This run uses the ASAP7 PDK with modified .lib files. The gates' delay, capacitance and power values were changed, so the results differ from those of the original ASAP7. The other PDK files (.lef, .gds, wire RC) are unchanged.

[src/rtl/tlp_arb_pkg.sv]
`default_nettype none
// ----------------------------------------------------------------------------
// tlp_arb_pkg : shared types and the rotating one-hot pick function. Rev 1.0
// ----------------------------------------------------------------------------
package tlp_arb_pkg;

  typedef enum logic [1:0] {
    IDLE  = 2'd0,
    GRANT = 2'd1,
    XFER  = 2'd2
  } arb_state_e;

  localparam int MODE_FIXED = 0;
  localparam int MODE_RR    = 1;
  localparam int MAX_CH     = 8;

  // First requester at or after ptr, wrapping within the n active channels.
  function automatic logic [MAX_CH-1:0] rr_pick(input logic [MAX_CH-1:0] req,
                                                input logic [2:0]        ptr,
                                                input int                n);
    logic [MAX_CH-1:0] gnt;
    logic              found;
    int                idx;
    gnt   = '0;
    found = 1'b0;
    for (int i = 0; i < MAX_CH; i++) begin
      idx = int'(ptr) + i;
      if (idx >= n) idx = idx - n;
      if ((i < n) && !found && req[idx[2:0]]) begin
        gnt[idx[2:0]] = 1'b1;
        found         = 1'b1;
      end
    end
    return gnt;
  endfunction

endpackage
`default_nettype wire

[src/rtl/tlp_arb_rr_pick.sv]
`default_nettype none
// ----------------------------------------------------------------------------
// tlp_arb_rr_pick : combinational one-hot picker, fixed or rotated priority. Rev 1.0
// ----------------------------------------------------------------------------
module tlp_arb_rr_pick
  import tlp_arb_pkg::*;
#(
  parameter int NUM_CH  = 4,
  parameter int RR_MODE = MODE_RR,
  parameter int PTR_W   = $clog2(NUM_CH)
) (
  input  logic [NUM_CH-1:0] req_i,
  input  logic [PTR_W-1:0]  ptr_i,
  output logic [NUM_CH-1:0] gnt_o,
  output logic [PTR_W-1:0]  idx_o
);

  logic [MAX_CH-1:0] w_req_ext;
  logic [MAX_CH-1:0] w_pick;
  logic [2:0]        w_ptr;

  always_comb begin
    w_req_ext             = '0;
    w_req_ext[NUM_CH-1:0] = req_i;
    // Fixed priority is a rotation that always starts at channel 0.
    w_ptr                 = 3'd0;
    if (RR_MODE == MODE_RR) w_ptr = 3'(ptr_i);
    w_pick = rr_pick(w_req_ext, w_ptr, NUM_CH);
    gnt_o  = w_pick[NUM_CH-1:0];
    idx_o  = '0;
    for (int i = 0; i < NUM_CH; i++) begin
      if (w_pick[i]) idx_o = PTR_W'(i);
    end
  end

endmodule
`default_nettype wire

[src/rtl/tlp_tx_arb_rr.sv]
`default_nettype none
// ----------------------------------------------------------------------------
// tlp_tx_arb_rr : packet-locked N-channel TLP TX arbiter with watchdog. Rev 1.0
// ----------------------------------------------------------------------------
module tlp_tx_arb_rr
  import tlp_arb_pkg::*;
#(
  parameter int NUM_CH     = 4,
  parameter int DATA_WIDTH = 16,
  parameter int RR_MODE    = MODE_RR,
  parameter int WDOG_CYC   = 4096,
  parameter int CNT_W      = 16
) (
  input  logic                         clk_125,
  input  logic                         rstn,
  input  logic                         tx_val,
  input  logic [NUM_CH-1:0]            ch_req,
  input  logic [NUM_CH*DATA_WIDTH-1:0] ch_din,
  input  logic [NUM_CH-1:0]            ch_sop,
  input  logic [NUM_CH-1:0]            ch_eop,
  input  logic [NUM_CH-1:0]            ch_dwen,
  output logic [NUM_CH-1:0]            ch_rdy,
  output logic                         tx_req,
  output logic [DATA_WIDTH-1:0]        tx_dout,
  output logic                         tx_sop,
  output logic                         tx_eop,
  output logic                         tx_dwen,
  input  logic                         tx_rdy,
  output logic [NUM_CH-1:0]            grant_vec,
  output logic                         wdog_evt,
  output logic [NUM_CH*CNT_W-1:0]      tlp_cnt,
  input  logic                         cnt_clr
);

  localparam int c_ptr_w  = $clog2(NUM_CH);
  localparam int c_wd_w   = (WDOG_CYC > 1) ? $clog2(WDOG_CYC) : 1;
  localparam int c_wd_lim = (WDOG_CYC > 0) ? WDOG_CYC - 1 : 0;

  arb_state_e          state_q, state_d;
  logic [NUM_CH-1:0]   grant_q, grant_d;
  logic [c_ptr_w-1:0]  gidx_q, gidx_d;
  logic [c_ptr_w-1:0]  ptr_q, ptr_d;
  logic [c_wd_w-1:0]   wdog_q, wdog_d;
  logic [CNT_W-1:0]    cnt_q [NUM_CH];

  logic [NUM_CH-1:0]     w_pick;
  logic [c_ptr_w-1:0]    w_pick_idx;
  logic                  w_req_g, w_sop_g, w_eop_g, w_dwen_g;
  logic [DATA_WIDTH-1:0] w_din_g;
  logic                  w_held, w_done, w_force_eop, w_wdog_hit;

  tlp_arb_rr_pick #(
    .NUM_CH  (NUM_CH),
    .RR_MODE (RR_MODE),
    .PTR_W   (c_ptr_w)
  ) u_pick (
    .req_i (ch_req),
    .ptr_i (ptr_q),
    .gnt_o (w_pick),
    .idx_o (w_pick_idx)
  );

  assign w_req_g    = ch_req[gidx_q];
  assign w_sop_g    = ch_sop[gidx_q];
  assign w_eop_g    = ch_eop[gidx_q];
  assign w_dwen_g   = ch_dwen[gidx_q];
  assign w_din_g    = ch_din[gidx_q*DATA_WIDTH +: DATA_WIDTH];
  assign w_held     = (state_q != IDLE);
  assign w_wdog_hit = (WDOG_CYC != 0) && (wdog_q == c_wd_w'(c_wd_lim));

  always_comb begin
    state_d     = state_q;
    grant_d     = grant_q;
    gidx_d      = gidx_q;
    ptr_d       = ptr_q;
    wdog_d      = wdog_q;
    w_done      = 1'b0;
    w_force_eop = 1'b0;
    wdog_evt    = 1'b0;
    // Saturating so a sop accepted on the limit cycle still releases next cycle.
    if (w_held && (WDOG_CYC != 0) && !w_wdog_hit) wdog_d = wdog_q + 1'b1;
    case (state_q)
      IDLE: begin
        wdog_d = '0;
        if (|ch_req) begin
          grant_d = w_pick;
          gidx_d  = w_pick_idx;
          state_d = GRANT;
        end
      end
      GRANT: begin
        if (tx_val && w_sop_g && w_eop_g) begin
          w_done = 1'b1;
        end else if (tx_val && w_sop_g) begin
          state_d = XFER;
        end else if (!w_req_g) begin
          state_d = IDLE;
          grant_d = '0;
        end else if (w_wdog_hit) begin
          state_d  = IDLE;
          grant_d  = '0;
          wdog_evt = 1'b1;
        end
      end
      XFER: begin
        if (tx_val && w_eop_g) begin
          w_done = 1'b1;
        end else if (w_wdog_hit) begin
          state_d     = IDLE;
          grant_d     = '0;
          wdog_evt    = 1'b1;
          w_force_eop = 1'b1;
        end
      end
      default: begin
        state_d = IDLE;
        grant_d = '0;
      end
    endcase
    if (w_done) begin
      state_d = IDLE;
      grant_d = '0;
      ptr_d   = (gidx_q == c_ptr_w'(NUM_CH - 1)) ? '0 : gidx_q + 1'b1;
    end
  end

  always_ff @(posedge clk_125 or negedge rstn) begin
    if (!rstn) begin
      state_q <= IDLE;
      grant_q <= '0;
      gidx_q  <= '0;
      ptr_q   <= '0;
      wdog_q  <= '0;
    end else begin
      state_q <= state_d;
      grant_q <= grant_d;
      gidx_q  <= gidx_d;
      ptr_q   <= ptr_d;
      wdog_q  <= wdog_d;
    end
  end

  generate
    for (genvar k = 0; k < NUM_CH; k++) begin : g_cnt
      always_ff @(posedge clk_125 or negedge rstn) begin
        if (!rstn)                                   cnt_q[k] <= '0;
        else if (cnt_clr)                            cnt_q[k] <= '0;
        else if (w_done && (gidx_q == c_ptr_w'(k)))  cnt_q[k] <= cnt_q[k] + 1'b1;
      end
      assign tlp_cnt[k*CNT_W +: CNT_W] = cnt_q[k];
    end
  endgenerate

  assign grant_vec = grant_q;
  assign ch_rdy    = grant_q & {NUM_CH{tx_rdy}};
  assign tx_req    = w_held & w_req_g;
  assign tx_dout   = w_held ? w_din_g : '0;
  assign tx_sop    = w_held & w_sop_g;
  assign tx_eop    = w_held & (w_eop_g | w_force_eop);
  assign tx_dwen   = (DATA_WIDTH == 64) & w_held & w_dwen_g;

endmodule
`default_nettype wire

[config.mk]
export PLATFORM = asap7
export DESIGN_NAME = tlp_tx_arb_rr
export DESIGN_NICKNAME = d
export VERILOG_FILES = /design/src/rtl/tlp_arb_pkg.sv /design/src/rtl/tlp_arb_rr_pick.sv /design/src/rtl/tlp_tx_arb_rr.sv
export SDC_FILE = /design/constraint.sdc
export NUM_CORES = 1
export LEC_CHECK = 0
export BUFFER_PORTS_ARGS = -buffer_cell BUFx2_ASAP7_75t_R
export CAP_MARGIN = 25
export CORE_ASPECT_RATIO = 0.9
export CORE_MARGIN = 0.5
export CORE_UTILIZATION = 40
export CORNER = TC
export DETAILED_ROUTE_END_ITERATION = 16
export PLACE_DENSITY = 0.73
export SLEW_MARGIN = 20
export SYNTH_ARGS = -nofsm -noshare
export SYNTH_HDL_FRONTEND = slang
export SYNTH_SLANG_ARGS = --single-unit
export TC_NLDM_LIB_FILES = /design/modified/asap7sc7p5t_AO_RVT_TT_nldm_211120.lib /design/modified/asap7sc7p5t_INVBUF_RVT_TT_nldm_220122.lib /design/modified/asap7sc7p5t_OA_RVT_TT_nldm_211120.lib /design/modified/asap7sc7p5t_SIMPLE_RVT_TT_nldm_211120.lib /design/modified/asap7sc7p5t_SEQ_RVT_TT_nldm_220123.lib
[constraint.sdc]
# times in ps, capacitances in fF
create_clock -name clk_125 -period 480 [get_ports clk_125]
set_input_delay 96 -clock clk_125 [delete_from_list [all_inputs] [get_ports clk_125]]
set_output_delay 96 -clock clk_125 [all_outputs]
set_load 5 [all_outputs]
[asap7_excerpts/config.mk]
# Excerpt of asap7/config.mk
# A value set with ?= is a default, which the design's own settings replace.
export DONT_USE_CELLS          = *x1p*_ASAP7* *xp*_ASAP7*
export DONT_USE_CELLS          += SDF* ICG*
export MIN_ROUTING_LAYER       ?= M2
export MIN_CLK_ROUTING_LAYER   ?= M4
export MAX_ROUTING_LAYER       ?= M7
[asap7_excerpts/tech.lef]
# Excerpt of asap7/lef/asap7_tech_1x_201209.lef
LAYER M1
  TYPE ROUTING ;
  DIRECTION VERTICAL ;
  PITCH 0.036 ;
  WIDTH 0.018 ;
END M1
LAYER M2
  TYPE ROUTING ;
  DIRECTION HORIZONTAL ;
  WIDTH 0.018 ;
  PITCH 0.045 0.036 ;
END M2
LAYER M3
  TYPE ROUTING ;
  DIRECTION VERTICAL ;
  PITCH 0.036 ;
  WIDTH 0.018 ;
END M3
LAYER M4
  TYPE ROUTING ;
  DIRECTION HORIZONTAL ;
  PITCH 0.048 ;
  WIDTH 0.024 ;
END M4
LAYER M5
  TYPE ROUTING ;
  DIRECTION VERTICAL ;
  PITCH 0.048 ;
  WIDTH 0.024 ;
END M5
LAYER M6
  TYPE ROUTING ;
  DIRECTION HORIZONTAL ;
  PITCH 0.064 ;
  WIDTH 0.032 ;
END M6
LAYER M7
  TYPE ROUTING ;
  DIRECTION VERTICAL ;
  PITCH 0.064 ;
  WIDTH 0.032 ;
  TYPE ROUTING ;
  DIRECTION VERTICAL ;
END M7
# Excerpt of asap7/lef/asap7sc7p5t_28_R_1x_220121a.lef
SITE asap7sc7p5t
  CLASS CORE ;
  SIZE 0.054 BY 0.270 ;
END asap7sc7p5t
[asap7_excerpts/setRC.tcl]
# Excerpt of asap7/setRC.tcl
# kohm/um and fF/um, for estimates until the routed wires are extracted.
set_layer_rc -layer M2 -resistance 4.62311E-02 -capacitance 1.84542E-01
set_layer_rc -layer M3 -resistance 3.63251E-02 -capacitance 1.53955E-01
set_layer_rc -layer M4 -resistance 2.03083E-02 -capacitance 1.89434E-01
set_layer_rc -layer M5 -resistance 1.93005E-02 -capacitance 1.71593E-01
set_layer_rc -layer M6 -resistance 1.18619E-02 -capacitance 1.76146E-01
set_layer_rc -layer M7 -resistance 1.25311E-02 -capacitance 1.47030E-01
set_wire_rc -signal -resistance 3.23151E-02 -capacitance 1.73323E-01
set_wire_rc -clock -resistance 5.13971E-02 -capacitance 1.44549E-01
[asap7_excerpts/modified/cells.lib]
/* Modified .lib (not the original ASAP7 values) */
/* Excerpt of the modified library that the flow read. Cells: for some kinds of gate, the type with
   the most total area after synthesis of the first run. Some cells of the worst setup path after
   synthesis of the first run are included. Some of that path's arcs have their delay table, with
   only the index points near the path's slews and loads. Where several tables fit an arc's edges,
   the slowest sets its delay; tables that set no delay on this path are left out. The other tables
   are samples, cut to their first index points. Units and nominal conditions, the same in each
   file, are given once. Everything else is left out. */
/* /design/modified/asap7sc7p5t_AO_RVT_TT_nldm_211120.lib (modified) */
library (asap7sc7p5t_AO_RVT_TT_nldm_211120) {
  delay_model : table_lookup;
  capacitive_load_unit (1,ff);
  leakage_power_unit : "1pW";
  time_unit : "1ps";
  voltage_unit : "1V";
  nom_voltage : 0.7;
  lu_table_template (delay_template_7x7_x1) {
    variable_1 : input_net_transition;
    variable_2 : total_output_net_capacitance;
  }
  cell (AO21x1_ASAP7_75t_R) {
    area : 0.08748;
    leakage_power () {
      value : 212.333;
    }
    pin (Y) {
      direction : output;
      function : "(A1 * A2) + (B)";
      timing () {
        related_pin : "B";
        timing_sense : positive_unate;
        timing_type : combinational;
        when : "(!A1 * A2)";
        cell_fall (delay_template_7x7_x1) {
          index_1 ("5, 10");
          index_2 ("0.72, 1.44");
          values ( \
            "28.5097, 32.6898", \
            "30.22, 34.4006" \
          );
        }
      }
    }
    pin (A1) {
      direction : input;
      capacitance : 0.467061;
    }
    pin (A2) {
      direction : input;
      capacitance : 0.478817;
    }
    pin (B) {
      direction : input;
      capacitance : 0.479419;
    }
  }
}
/* /design/modified/asap7sc7p5t_INVBUF_RVT_TT_nldm_220122.lib (modified) */
library (asap7sc7p5t_INVBUF_RVT_TT_nldm_211120) {
  lu_table_template (delay_template_7x7_x1) {
    variable_1 : input_net_transition;
    variable_2 : total_output_net_capacitance;
  }
  cell (BUFx2_ASAP7_75t_R) {
    area : 0.0729;
    leakage_power () {
      value : 118.691;
    }
    pin (Y) {
      direction : output;
      function : "A";
      timing () {
        related_pin : "A";
        timing_sense : positive_unate;
        timing_type : combinational;
        cell_fall (delay_template_7x7_x1) {
          index_1 ("10, 20, 40, 80");
          index_2 ("1.44, 2.88, 5.76");
          values ( \
            "24.5882, 28.3341, 34.7555", \
            "29.0778, 32.7193, 39.0589", \
            "36.931, 40.7744, 47.221", \
            "47.7637, 51.9045, 58.683" \
          );
        }
      }
    }
    pin (A) {
      direction : input;
      capacitance : 0.544965;
    }
  }
  cell (BUFx3_ASAP7_75t_R) {
    area : 0.08748;
    pin (Y) {
      direction : output;
      function : "A";
      timing () {
        related_pin : "A";
        timing_sense : positive_unate;
        timing_type : combinational;
        cell_fall (delay_template_7x7_x1) {
          index_1 ("10, 20, 40");
          index_2 ("5.76, 11.52, 23.04");
          values ( \
            "29.6748, 37.8154, 53.3062", \
            "34.1268, 42.0608, 57.5374", \
            "41.9898, 50.1607, 65.4913" \
          );
        }
      }
    }
    pin (A) {
      direction : input;
      capacitance : 0.642182;
    }
  }
  cell (INVx1_ASAP7_75t_R) {
    area : 0.04374;
    leakage_power () {
      value : 60.879;
    }
    pin (Y) {
      direction : output;
      function : "!A";
      timing () {
        related_pin : "A";
        timing_sense : negative_unate;
        timing_type : combinational;
        cell_rise (delay_template_7x7_x1) {
          index_1 ("5, 10, 20");
          index_2 ("0.72, 1.44, 2.88");
          values ( \
            "6.63086, 9.4476, 14.9525", \
            "8.35139, 11.1513, 16.6204", \
            "11.1295, 14.6579, 20.318" \
          );
        }
      }
    }
    pin (A) {
      direction : input;
      capacitance : 0.626127;
    }
  }
}
/* /design/modified/asap7sc7p5t_OA_RVT_TT_nldm_211120.lib (modified) */
library (asap7sc7p5t_OA_RVT_TT_nldm_211120) {
  lu_table_template (delay_template_7x7_x1) {
    variable_1 : input_net_transition;
    variable_2 : total_output_net_capacitance;
  }
  cell (OA211x2_ASAP7_75t_R) {
    area : 0.11664;
    leakage_power () {
      value : 185.382;
    }
    pin (Y) {
      direction : output;
      function : "(A1 * B * C) + (A2 * B * C)";
      timing () {
        related_pin : "A2";
        timing_sense : positive_unate;
        timing_type : combinational;
        cell_fall (delay_template_7x7_x1) {
          index_1 ("10, 20, 40");
          index_2 ("1.44, 2.88");
          values ( \
            "40.7799, 45.6885", \
            "44.3839, 49.2871", \
            "52.643, 57.4854" \
          );
        }
      }
    }
    pin (A1) {
      direction : input;
      capacitance : 0.468568;
    }
    pin (A2) {
      direction : input;
      capacitance : 0.496232;
    }
    pin (B) {
      direction : input;
      capacitance : 0.37806;
    }
    pin (C) {
      direction : input;
      capacitance : 0.388276;
    }
  }
}
/* /design/modified/asap7sc7p5t_SIMPLE_RVT_TT_nldm_211120.lib (modified) */
library (asap7sc7p5t_SIMPLE_RVT_TT_nldm_211120) {
  lu_table_template (delay_template_7x7_x1) {
    variable_1 : input_net_transition;
    variable_2 : total_output_net_capacitance;
  }
  power_lut_template (power_template_7x7_x1) {
    variable_1 : input_transition_time;
    variable_2 : total_output_net_capacitance;
  }
  cell (AND2x2_ASAP7_75t_R) {
    area : 0.08748;
    leakage_power () {
      value : 271.113;
    }
    pin (Y) {
      direction : output;
      function : "(A * B)";
      timing () {
        related_pin : "A";
        timing_sense : positive_unate;
        timing_type : combinational;
        cell_fall (delay_template_7x7_x1) {
          index_1 ("10, 20, 40");
          index_2 ("1.44, 2.88");
          values ( \
            "28.2425, 32.4398", \
            "33.0455, 37.0909", \
            "41.6783, 45.8402" \
          );
        }
      }
      internal_power () {
        related_pin : "B";
        rise_power (power_template_7x7_x1) {
          index_1 ("5, 10, 20");
          index_2 ("1.44, 2.88, 5.76");
          values ( \
            "0.339688, 0.355067, 0.370814", \
            "0.333127, 0.348337, 0.364445", \
            "0.321309, 0.330136, 0.344183" \
          );
        }
      }
    }
    pin (A) {
      direction : input;
      capacitance : 0.405994;
    }
    pin (B) {
      direction : input;
      capacitance : 0.44211;
    }
  }
  cell (NAND2x1_ASAP7_75t_R) {
    area : 0.08748;
    leakage_power () {
      value : 118.606;
    }
    pin (Y) {
      direction : output;
      function : "(!A) + (!B)";
      timing () {
        related_pin : "A";
        timing_sense : negative_unate;
        timing_type : combinational;
        cell_rise (delay_template_7x7_x1) {
          index_1 ("5, 10");
          index_2 ("0.72, 1.44, 2.88");
          values ( \
            "9.02808, 11.6069, 16.6368", \
            "10.5205, 13.184, 18.1971" \
          );
        }
      }
    }
    pin (A) {
      direction : input;
      capacitance : 0.970379;
    }
    pin (B) {
      direction : input;
      capacitance : 0.970524;
    }
  }
  cell (NOR3x1_ASAP7_75t_R) {
    area : 0.16038;
    leakage_power () {
      value : 120.855;
    }
    pin (Y) {
      direction : output;
      function : "(!A * !B * !C)";
      timing () {
        related_pin : "A";
        timing_sense : negative_unate;
        timing_type : combinational;
        cell_rise (delay_template_7x7_x1) {
          index_1 ("5, 10, 20");
          index_2 ("0.72, 1.44");
          values ( \
            "7.69721, 10.2069", \
            "8.82848, 11.4078", \
            "10.8418, 13.808" \
          );
        }
      }
    }
    pin (A) {
      direction : input;
      capacitance : 1.44742;
    }
    pin (B) {
      direction : input;
      capacitance : 1.40603;
    }
    pin (C) {
      direction : input;
      capacitance : 1.35872;
    }
  }
  cell (OR2x2_ASAP7_75t_R) {
    area : 0.08748;
    leakage_power () {
      value : 228.283;
    }
    pin (Y) {
      direction : output;
      function : "(A) + (B)";
      timing () {
        related_pin : "A";
        timing_sense : positive_unate;
        timing_type : combinational;
        cell_rise (delay_template_7x7_x1) {
          index_1 ("5, 10, 20");
          index_2 ("1.44, 2.88");
          values ( \
            "23.9233, 28.2856", \
            "26.2044, 30.5873", \
            "30.5585, 34.8847" \
          );
        }
      }
    }
    pin (A) {
      direction : input;
      capacitance : 0.53712;
    }
    pin (B) {
      direction : input;
      capacitance : 0.55201;
    }
  }
  cell (TIEHIx1_ASAP7_75t_R) {
    area : 0.04374;
    leakage_power () {
      value : 0.73654;
    }
    pin (H) {
      direction : output;
      function : "1";
    }
  }
  cell (XNOR2x2_ASAP7_75t_R) {
    area : 0.16038;
    leakage_power () {
      value : 331.152;
    }
    pin (Y) {
      direction : output;
      function : "(A * B) + (!A * !B)";
      timing () {
        related_pin : "A";
        timing_sense : positive_unate;
        timing_type : combinational;
        when : "B";
        cell_rise (delay_template_7x7_x1) {
          index_1 ("5, 10, 20");
          index_2 ("1.44, 2.88, 5.76");
          values ( \
            "23.9082, 27.943, 34.8722", \
            "25.1688, 29.2031, 36.1336", \
            "27.6232, 31.6442, 38.5489" \
          );
        }
      }
      internal_power () {
        related_pin : "B";
        when : "!A";
        rise_power (power_template_7x7_x1) {
          index_1 ("5, 10, 20");
          index_2 ("1.44, 2.88, 5.76");
          values ( \
            "0.690464, 0.701516, 0.712376", \
            "0.684882, 0.695475, 0.705938", \
            "0.676662, 0.687255, 0.698312" \
          );
        }
      }
    }
    pin (A) {
      direction : input;
      capacitance : 1.17691;
    }
    pin (B) {
      direction : input;
      capacitance : 1.13782;
    }
  }
}
/* /design/modified/asap7sc7p5t_SEQ_RVT_TT_nldm_220123.lib (modified) */
library (asap7sc7p5t_SEQ_RVT_TT_nldm_220123) {
  lu_table_template (delay_template_7x7) {
    variable_1 : input_net_transition;
    variable_2 : total_output_net_capacitance;
  }
  power_lut_template (passive_power_template_7x1) {
    variable_1 : input_transition_time;
  }
  cell (DFFASRHQNx1_ASAP7_75t_R) {
    area : 0.37908;
    leakage_power () {
      value : 479.001;
    }
    pin (QN) {
      direction : output;
      function : "IQN";
      timing () {
        related_pin : "CLK";
        timing_sense : non_unate;
        timing_type : rising_edge;
        cell_fall (delay_template_7x7) {
          index_1 ("5, 10, 20");
          index_2 ("1.44, 2.88, 5.76");
          values ( \
            "61.0397, 70.5769, 84.6776", \
            "62.8508, 72.3927, 86.4932", \
            "66.3777, 75.9215, 90.0246" \
          );
        }
      }
    }
    pin (CLK) {
      direction : input;
      capacitance : 0.523076;
      internal_power () {
        when : "(!D * !RESETN * !SETN * !QN)";
        rise_power (passive_power_template_7x1) {
          index_1 ("5, 10");
          values ( \
            "0.464604, 0.459548" \
          );
        }
      }
    }
    pin (D) {
      direction : input;
      capacitance : 0.634697;
    }
    pin (RESETN) {
      direction : input;
      capacitance : 0.835963;
    }
    pin (SETN) {
      direction : input;
      capacitance : 1.21978;
    }
    ff (IQN,IQNN) {
      clear : "!SETN";
      clocked_on : "CLK";
      next_state : "!D";
      preset : "!RESETN";
    }
  }
}
(results with the modified .lib)
# Use of the excerpt's cells after synthesis of the first run
[synth_cell_usage] lib_cell="DFFASRHQNx1" n=86 total_area_um2=32.601
[synth_cell_usage] lib_cell="AND2x2" n=93 total_area_um2=8.136
[synth_cell_usage] lib_cell="XNOR2x2" n=44 total_area_um2=7.057
[synth_cell_usage] lib_cell="AO21x1" n=51 total_area_um2=4.461
[synth_cell_usage] lib_cell="BUFx2" n=54 total_area_um2=3.937
[synth_cell_usage] lib_cell="INVx1" n=86 total_area_um2=3.762
[synth_cell_usage] lib_cell="OA211x2" n=25 total_area_um2=2.916
[synth_cell_usage] lib_cell="OR2x2" n=27 total_area_um2=2.362
[synth_cell_usage] lib_cell="NOR3x1" n=8 total_area_um2=1.283
[synth_cell_usage] lib_cell="NAND2x1" n=12 total_area_um2=1.050
[synth_cell_usage] lib_cell="BUFx3" n=6 total_area_um2=0.525
[synth_cell_usage] lib_cell="TIEHIx1" n=1 total_area_um2=0.044
[synth_cell_usage] lib_cell="other types (24)" n=169 total_area_um2=17.817
[synth_cell_usage] lib_cell="total" n=662 total_area_um2=85.949

# Worst setup path after synthesis of the first run, arc by arc
# No wires, ideal clock.
[synth_path_start] path_type="reg-to-output" launch_clk_at_ps=0.0
[synth_arcs] lib_cell="DFFASRHQNx1" pins="CLK->QN" edge_in_out="rise->fall" input_slew_ps=0.0 fanout=4 load_cap_fF=2.06 cell_delay_ps=63.3
[synth_arcs] lib_cell="BUFx3" pins="A->Y" edge_in_out="fall->fall" input_slew_ps=33.8 fanout=10 load_cap_fF=6.32 cell_delay_ps=40.4
[synth_arcs] lib_cell="BUFx2" pins="A->Y" edge_in_out="fall->fall" input_slew_ps=23.5 fanout=10 load_cap_fF=4.41 cell_delay_ps=37.5
[synth_arcs] lib_cell="BUFx2" pins="A->Y" edge_in_out="fall->fall" input_slew_ps=23.8 fanout=10 load_cap_fF=4.10 cell_delay_ps=36.9
[synth_arcs] lib_cell="BUFx2" pins="A->Y" edge_in_out="fall->fall" input_slew_ps=22.6 fanout=10 load_cap_fF=5.53 cell_delay_ps=39.6
[synth_arcs] lib_cell="AND2x2" pins="A->Y" edge_in_out="fall->fall" input_slew_ps=28.1 fanout=1 load_cap_fF=0.48 cell_delay_ps=33.8
[synth_arcs] lib_cell="AO21x1" pins="B->Y" edge_in_out="fall->fall" input_slew_ps=9.6 fanout=1 load_cap_fF=0.50 cell_delay_ps=28.8
[synth_arcs] lib_cell="OA211x2" pins="A2->Y" edge_in_out="fall->fall" input_slew_ps=11.9 fanout=1 load_cap_fF=0.54 cell_delay_ps=38.4
[synth_arcs] lib_cell="BUFx2" pins="A->Y" edge_in_out="fall->fall" input_slew_ps=15.5 fanout=1 load_cap_fF=5.00 cell_delay_ps=35.4
[synth_capture] t_arrival_ps=354.2 required_time_ps=384.0 setup_slack_ps=29.8

(results with the modified .lib)
==> results of run 1 <==
cell usage after synthesis:
cell / instances / area [sq um]
AND2x2: 93 / 8.14
AND3x1: 27 / 2.36
AND3x2: 1 / 0.102
AND3x4: 1 / 0.204
AND4x1: 12 / 1.22
AND5x1: 2 / 0.233
AO21x1: 51 / 4.46
AO221x1: 1 / 0.146
AO222x2: 1 / 0.175
AO22x1: 2 / 0.262
AO32x1: 1 / 0.117
AOI211x1: 2 / 0.350
AOI21x1: 11 / 1.28
AOI221x1: 1 / 0.204
AOI22x1: 2 / 0.292
BUFx2: 54 / 3.94
BUFx3: 6 / 0.525
DFFASRHQNx1: 86 / 32.6
INVx1: 86 / 3.76
INVx2: 1 / 0.0583
NAND2x1: 12 / 1.05
NAND3x1: 1 / 0.160
NOR2x1: 10 / 0.875
NOR3x1: 8 / 1.28
OA211x2: 25 / 2.92
OA21x2: 14 / 1.43
OAI21x1: 11 / 1.28
OAI22x1: 1 / 0.146
OR2x2: 27 / 2.36
OR3x1: 25 / 2.19
OR4x1: 22 / 2.25
OR5x1: 14 / 1.63
TIEHIx1: 1 / 0.0437
TIELOx1: 1 / 0.0437
XNOR2x2: 44 / 7.06
XOR2x2: 5 / 0.802
metal layers:
layer  routed length, microns  part of all wire, %  GRT usage (%)  up-vias
M7                          0                    0              0        -
M6                          0                    0              0        0
M5                         83                  4.5           3.11        0
M4                        235                   13           3.04      111
M3                        815                   44           16.2      439
M2                        705                   38           22.7     3622
M1                          -                    -              -     2568
critical path, delay by kind of cell (launching register included):
kind | cells | cell delay (ps)
buffers and inverters | 2 | 68
AO/OA/AOI/OAI | 2 | 88
AND/OR/NAND/NOR | 3 | 89
flip-flops | 1 | 94
metrics by stage:
step / total power [W] / hold slack [ps] / util [%] / worst slack (ps) / cell area (sq um)
3_3_place_gp: 0.000796 / 70.3 / 48.3 / 20.8 / 102
5_1_grt: 0.00102 / 18.0 / 50.4 / -57.7 / 107
4_1_cts: 0.000969 / 24.0 / 50.1 / -45.3 / 106
2_1_floorplan: 0.000741 / 66.8 / - / 29.8 / 89.7
3_5_place_dp: 0.000797 / 70.3 / 48.3 / 19.4 / 102
6_report: 0.000988 / 22.7 / 50.4 / -42.0 / 107
final cells by class:
type,instances,share of cell area (%)
clock inverter,6,1.27
inverter,87,3.59
multi-input combinational,427,42.3
clock buffer,10,0.969
sequential,86,30.5
tie,87,3.56
timing repair buffer,200,15.0
tap,102,2.79
power breakdown:
part           internal, W  leakage, nW  switching [W]
Combinational     0.000308         97.5       0.000257
Clock            0.0000591         2.14      0.0000935
Sequential        0.000254         20.5      0.0000157
sequential cells by signal (all words and copies together), names as in the netlist:
name,cells
grant_vec,4
wdog_q,12
ptr_q,2
tlp_cnt,64
gidx_q,2
state_q,2
cells by family after synthesis:
group | Yosys count
DFF | 86
buffers and inverters | 147
and+or+nand+nor | 255
xor gates and xnor gates | 49
AOI/OAI and AO/OA | 123
other | 2
worst max-delay path by stage:
stage | from | end | slack, ps | cells after the start
global placement | gidx_q[0] | tlp_cnt[57] | 21 | 7
floorplan | gidx_q[0] | tx_dout[14] | 30 | 8
finish | gidx_q[0] | wdog_evt | -42 | 7
detailed placement | gidx_q[0] | tlp_cnt[57] | 19 | 7
global route | gidx_q[0] | wdog_evt | -58 | 7
CTS | gidx_q[0] | tx_dout[0] | -45 | 6
repair_timing:
item,CTS,global route
endpoints found under the hold margin,0,0
setup buffers,12,0
hold buffers,0,0
gates cloned,1,0
pin swaps,6,4
gates resized for setup,16,27
setup endpoints to repair,19,25
==> run metrics, run 1 <==
commonest non-fill, non-tap cells in the layout 151 x BUFx2, 92 x AND2x2, 86 x DFFASRHQNx1, 86 x TIEHIx1, 85 x INVx1; Max Cap Violations 0; CTS Sinks 86; Final Setup Violations 19; clock root cell BUFx4; IO Pins 178; clock slew at reported path FFs 39 ps; Worst path slowest cell DFFASRHQNx1; Layout Cells excl Fill 1005; effective utilization at floorplan 40.6%; P_leak 120 nW; initial DRC count 126; Clock Skews 7.69 ps; CTS tree built; Worst Setup Start Kind register; drt wl/cell 1.83 microns; violated checks negative setup slack; Fmax 1920 MHz; Syn Inst Count 662; RSZ-0062 raised after global routing true; FF/Latch Area 32.6 sq um; CTS max path bufs 2; sequential share of the synthesized area 37.9%; slowest stage delay, CP 94 ps; R2R Setup Slk 14 ps; Tightest Pin Transition 153 ps; Tcrit/Tclk final 109%; Clock Latency Late Sink 86 ps; Critical Path RT 384 ps; grt ovf 0; Worst Reg-to-Reg Cells 9; synth warn 1; largest net degree at the start of global routing 35; Cell Pwr Density 9250 mW/mm^2; Worst R2R Start gidx_q[0]; status finished with violations; Fin. Hold Viols 0; Compound-Gate Fraction of Synth Area 15.2%; hold crit path type input pin to async pin; simple-gate portion of the synthesized area 28.0%; CTS buffer count 9; Yosys reg bits 86; layout cell share with drive strength beyond 1 47.8%; worst rel slew slack 52.1%; fin crit period 522 ps; die height 14.9 microns; Via density 6.71; Placer Congestion 0.572; DRC 0; xor and xnor area share after synthesis 9.14%; Netlist cell types 36; PortBufs 172; largest family of logic cells by synthesized area simple AND/OR/NAND/NOR gates; crit path capture type primary output; core area 212 sq um; htree depth 3; router iterations before antenna repair 4; cells along the critical path BUFx6f -> NAND2x2 -> OA211x2 -> OR3x1 -> AND2x2 -> OA211x2 -> BUFx6f; final worst slack -42.0 ps; Worst IR Drop VDD 4710 uV; chip width 16.5 microns; critical path class register to primary output; vias in the first global route 6179; most common cell after layout, fill and taps aside BUFx2; Final Slew Violations 0; Adder-Cell Fraction of Synth Area 0%; Site Rows 51; syn_area_per_cell 0.130 sq um; Sum Neg Setup Slack -472 ps; CP arrival 426 ps; die area 245 sq um; Cell Count Post-Placement 976; critical path fanouts, max 6; Mapped Area 85.9 sq um; ANT cells 0; Reg-to-Reg End tlp_cnt[30]; Multi-input gate area 45.1 sq um; synthesis-to-layout area growth 24.2%; Final ANT Viol Nets 0; Total GRT Usage 9.10%; WL final 1.84 mm; Post-DP HPWL 1.38 mm; via count 6740; fin nets 983; Fill cells 1172; first-pass GRT wire length 2.90 mm
(Power assumes the default switching activity.)
==> run 2: changes to the inputs <==
--- a/config.mk
+++ b/config.mk
@@ -9,10 +9,10 @@
 export CAP_MARGIN = 25
 export CORE_ASPECT_RATIO = 0.9
 export CORE_MARGIN = 0.5
-export CORE_UTILIZATION = 40
+export CORE_UTILIZATION = 55
 export CORNER = TC
 export DETAILED_ROUTE_END_ITERATION = 16
-export PLACE_DENSITY = 0.73
+export PLACE_DENSITY = 0.92
 export SLEW_MARGIN = 20
 export SYNTH_ARGS = -nofsm -noshare
 export SYNTH_HDL_FRONTEND = slang
(results with the modified .lib)
==> run metrics, run 2 (synthesis results as in run 1) <==
Cell Count Post-Placement 958; effective utilization at floorplan 56.4%; most common cell after layout, fill and taps aside BUFx2; P_leak 124 nW; IO Pins 178; status finished with violations; Worst path slowest cell DFFASRHQNx1; first-pass GRT wire length 2.84 mm; worst rel slew slack 37.2%; Tcrit/Tclk final 105%; CTS Sinks 86; Post-DP Area 102 sq um; grt ovf 0; PortBufs 172; CTS max path bufs 2; Via density 6.89; cells along the critical path BUFx6f -> NAND2x2 -> OA211x2 -> OR3x1 -> AND2x2 -> OA211x2 -> BUFx6f; Fin. Hold Viols 0; Worst Setup Start Kind register; core area 152 sq um; sw frac 35.5%; Worst IR Drop VDD 4520 uV; slowest stage delay, CP 80 ps; Critical Path RT 384 ps; critical path class register to primary output; Non-Filler Cell Area, Final 107 sq um; Switch Pwr 0.000361 W; CTS buffer count 9; DRC 0; hold crit path type input pin to async pin; Max Cap Violations 0; final worst slack -25.7 ps; sequential power share 26.5%; violated checks negative setup slack; WL final 1.78 mm; Clock Latency Late Sink 83 ps; RSZ-0062 raised after global routing true; ANT cells 0; Clock Skews 5.84 ps; Post-DP HPWL 1.29 mm; CP arrival 410 ps; clock slew at reported path FFs 33 ps; Fmax 1980 MHz; Largest register FFs 64; Logic pwr share 60.9%; router iterations before antenna repair 4; M2 WL 604 microns; Tightest Pin Transition 201 ps; Layout Cells excl Fill 992; Final Slew Violations 0; Cell Pwr Density 9470 mW/mm^2; synthesis-to-layout area growth 25.1%; M3 wire length 849 microns; crit path capture type primary output; via count 6830; Sum Neg Setup Slack -250 ps; Placer Congestion 0.574; Clk pwr share 12.7%; Final Setup Violations 17; CTS tree built; critical path fanouts, max 8; Final ANT Viol Nets 0; Post-Place Setup Slack 22.7 ps; M4 WL 234 microns; fin crit period 506 ps; vias in the first global route 6304; initial DRC count 195; commonest non-fill, non-tap cells in the layout 152 x BUFx2, 86 x INVx1, 86 x DFFASRHQNx1, 86 x TIEHIx1, 76 x AND2x2; htree depth 3; Total GRT Usage 12.1%; largest net degree at the start of global routing 48; chip width 14.2 microns; clock root cell BUFx4; Core Util, Final 70.6%; die height 12.9 microns; drt wl/cell 1.79 microns; Pint 0.000657 W; layout cell share with drive strength beyond 1 47.8%; Site Rows 43; hold_buf cts 0; fin nets 987; die area 182 sq um
-- run 2: cell count changes in the layout (fill, tap and decap cells not counted), moves of 2 or more --
cell | before | now
CKINVDCx6p67 | 3 | 0
AND2x4 | 1 | 17
BUFx3 | 38 | 25
AND2x2 | 92 | 76
INVx3 | 1 | 3
BUFx6f | 10 | 28
-- run 2: per-layer routing --
metal / vias to the layer above / track usage (%) / part of all wire (%)
M1: 2575 / - / -
M2: 3595 / 28.4 / 34
M3: 543 / 23.3 / 48
M4: 115 / 4.15 / 13
M5: 2 / 3.77 / 5.0
M6: 0 / 0 / 0
M7: - / 0 / 0
-- run 2: cell type report --
cell class | instances | area [sq um]
clock buffers | 11 | 1.11
multi-input cells | 427 | 46.0
clock inverters | 4 | 0.321
fillers | 781 | 44.9
flip-flops and latches | 86 | 32.6
repair buffers | 204 | 17.3
tie cells | 87 | 3.81
inverters | 87 | 3.82
well taps | 86 | 2.51
-- run 2: final timing paths --
check	cells past startpoint	end	start	slack [ps]
min	1	wdog_q[10]	rstn	33
min reg2reg	1	wdog_q[11]	wdog_q[11]	71
min in group clk_125	2	tlp_cnt[32]	cnt_clr	37
max reg2reg	8	tlp_cnt[55]	gidx_q[0]	14
max in group asynchronous	2	wdog_q[2]	rstn	326
max	7	wdog_evt	gidx_q[0]	-26
-- run 2: power groups by stage --
stage          Sequential [W]  Combinational [W]  Clock (W)
2_1_floorplan        0.000277           0.000464          0
6_report             0.000269           0.000620   0.000129
3_5_place_dp         0.000282           0.000509          0
3_3_place_gp         0.000282           0.000506          0
4_1_cts              0.000269           0.000608   0.000129
5_1_grt              0.000271           0.000636   0.000136
-- run 2: what timing repair did --
item / 4_1_cts / 5_1_grt
gates cloned: 2 / 0
resized for setup: 84 / 5
pin swaps: 24 / 2
setup buffers: 16 / 1
endpoints found under the setup margin: 19 / 22
-- run 2: per-stage QoR --
step	total power [W]	hold slack, ps
after CTS	0.00101	36.2
after global placement	0.000788	69.8
final	0.00102	33.4
after floorplan	0.000741	66.8
after detailed placement	0.000791	72.8
after global routing	0.00104	32.1
-- run 2: worst max-delay path: cells and delay by family, from the launching register on --
family                 cells  cell delay [ps]
AOI/OAI and AO/OA          2               92
and+or+nand+nor            3               87
buffers and inverters      2               64
DFF                        1               80
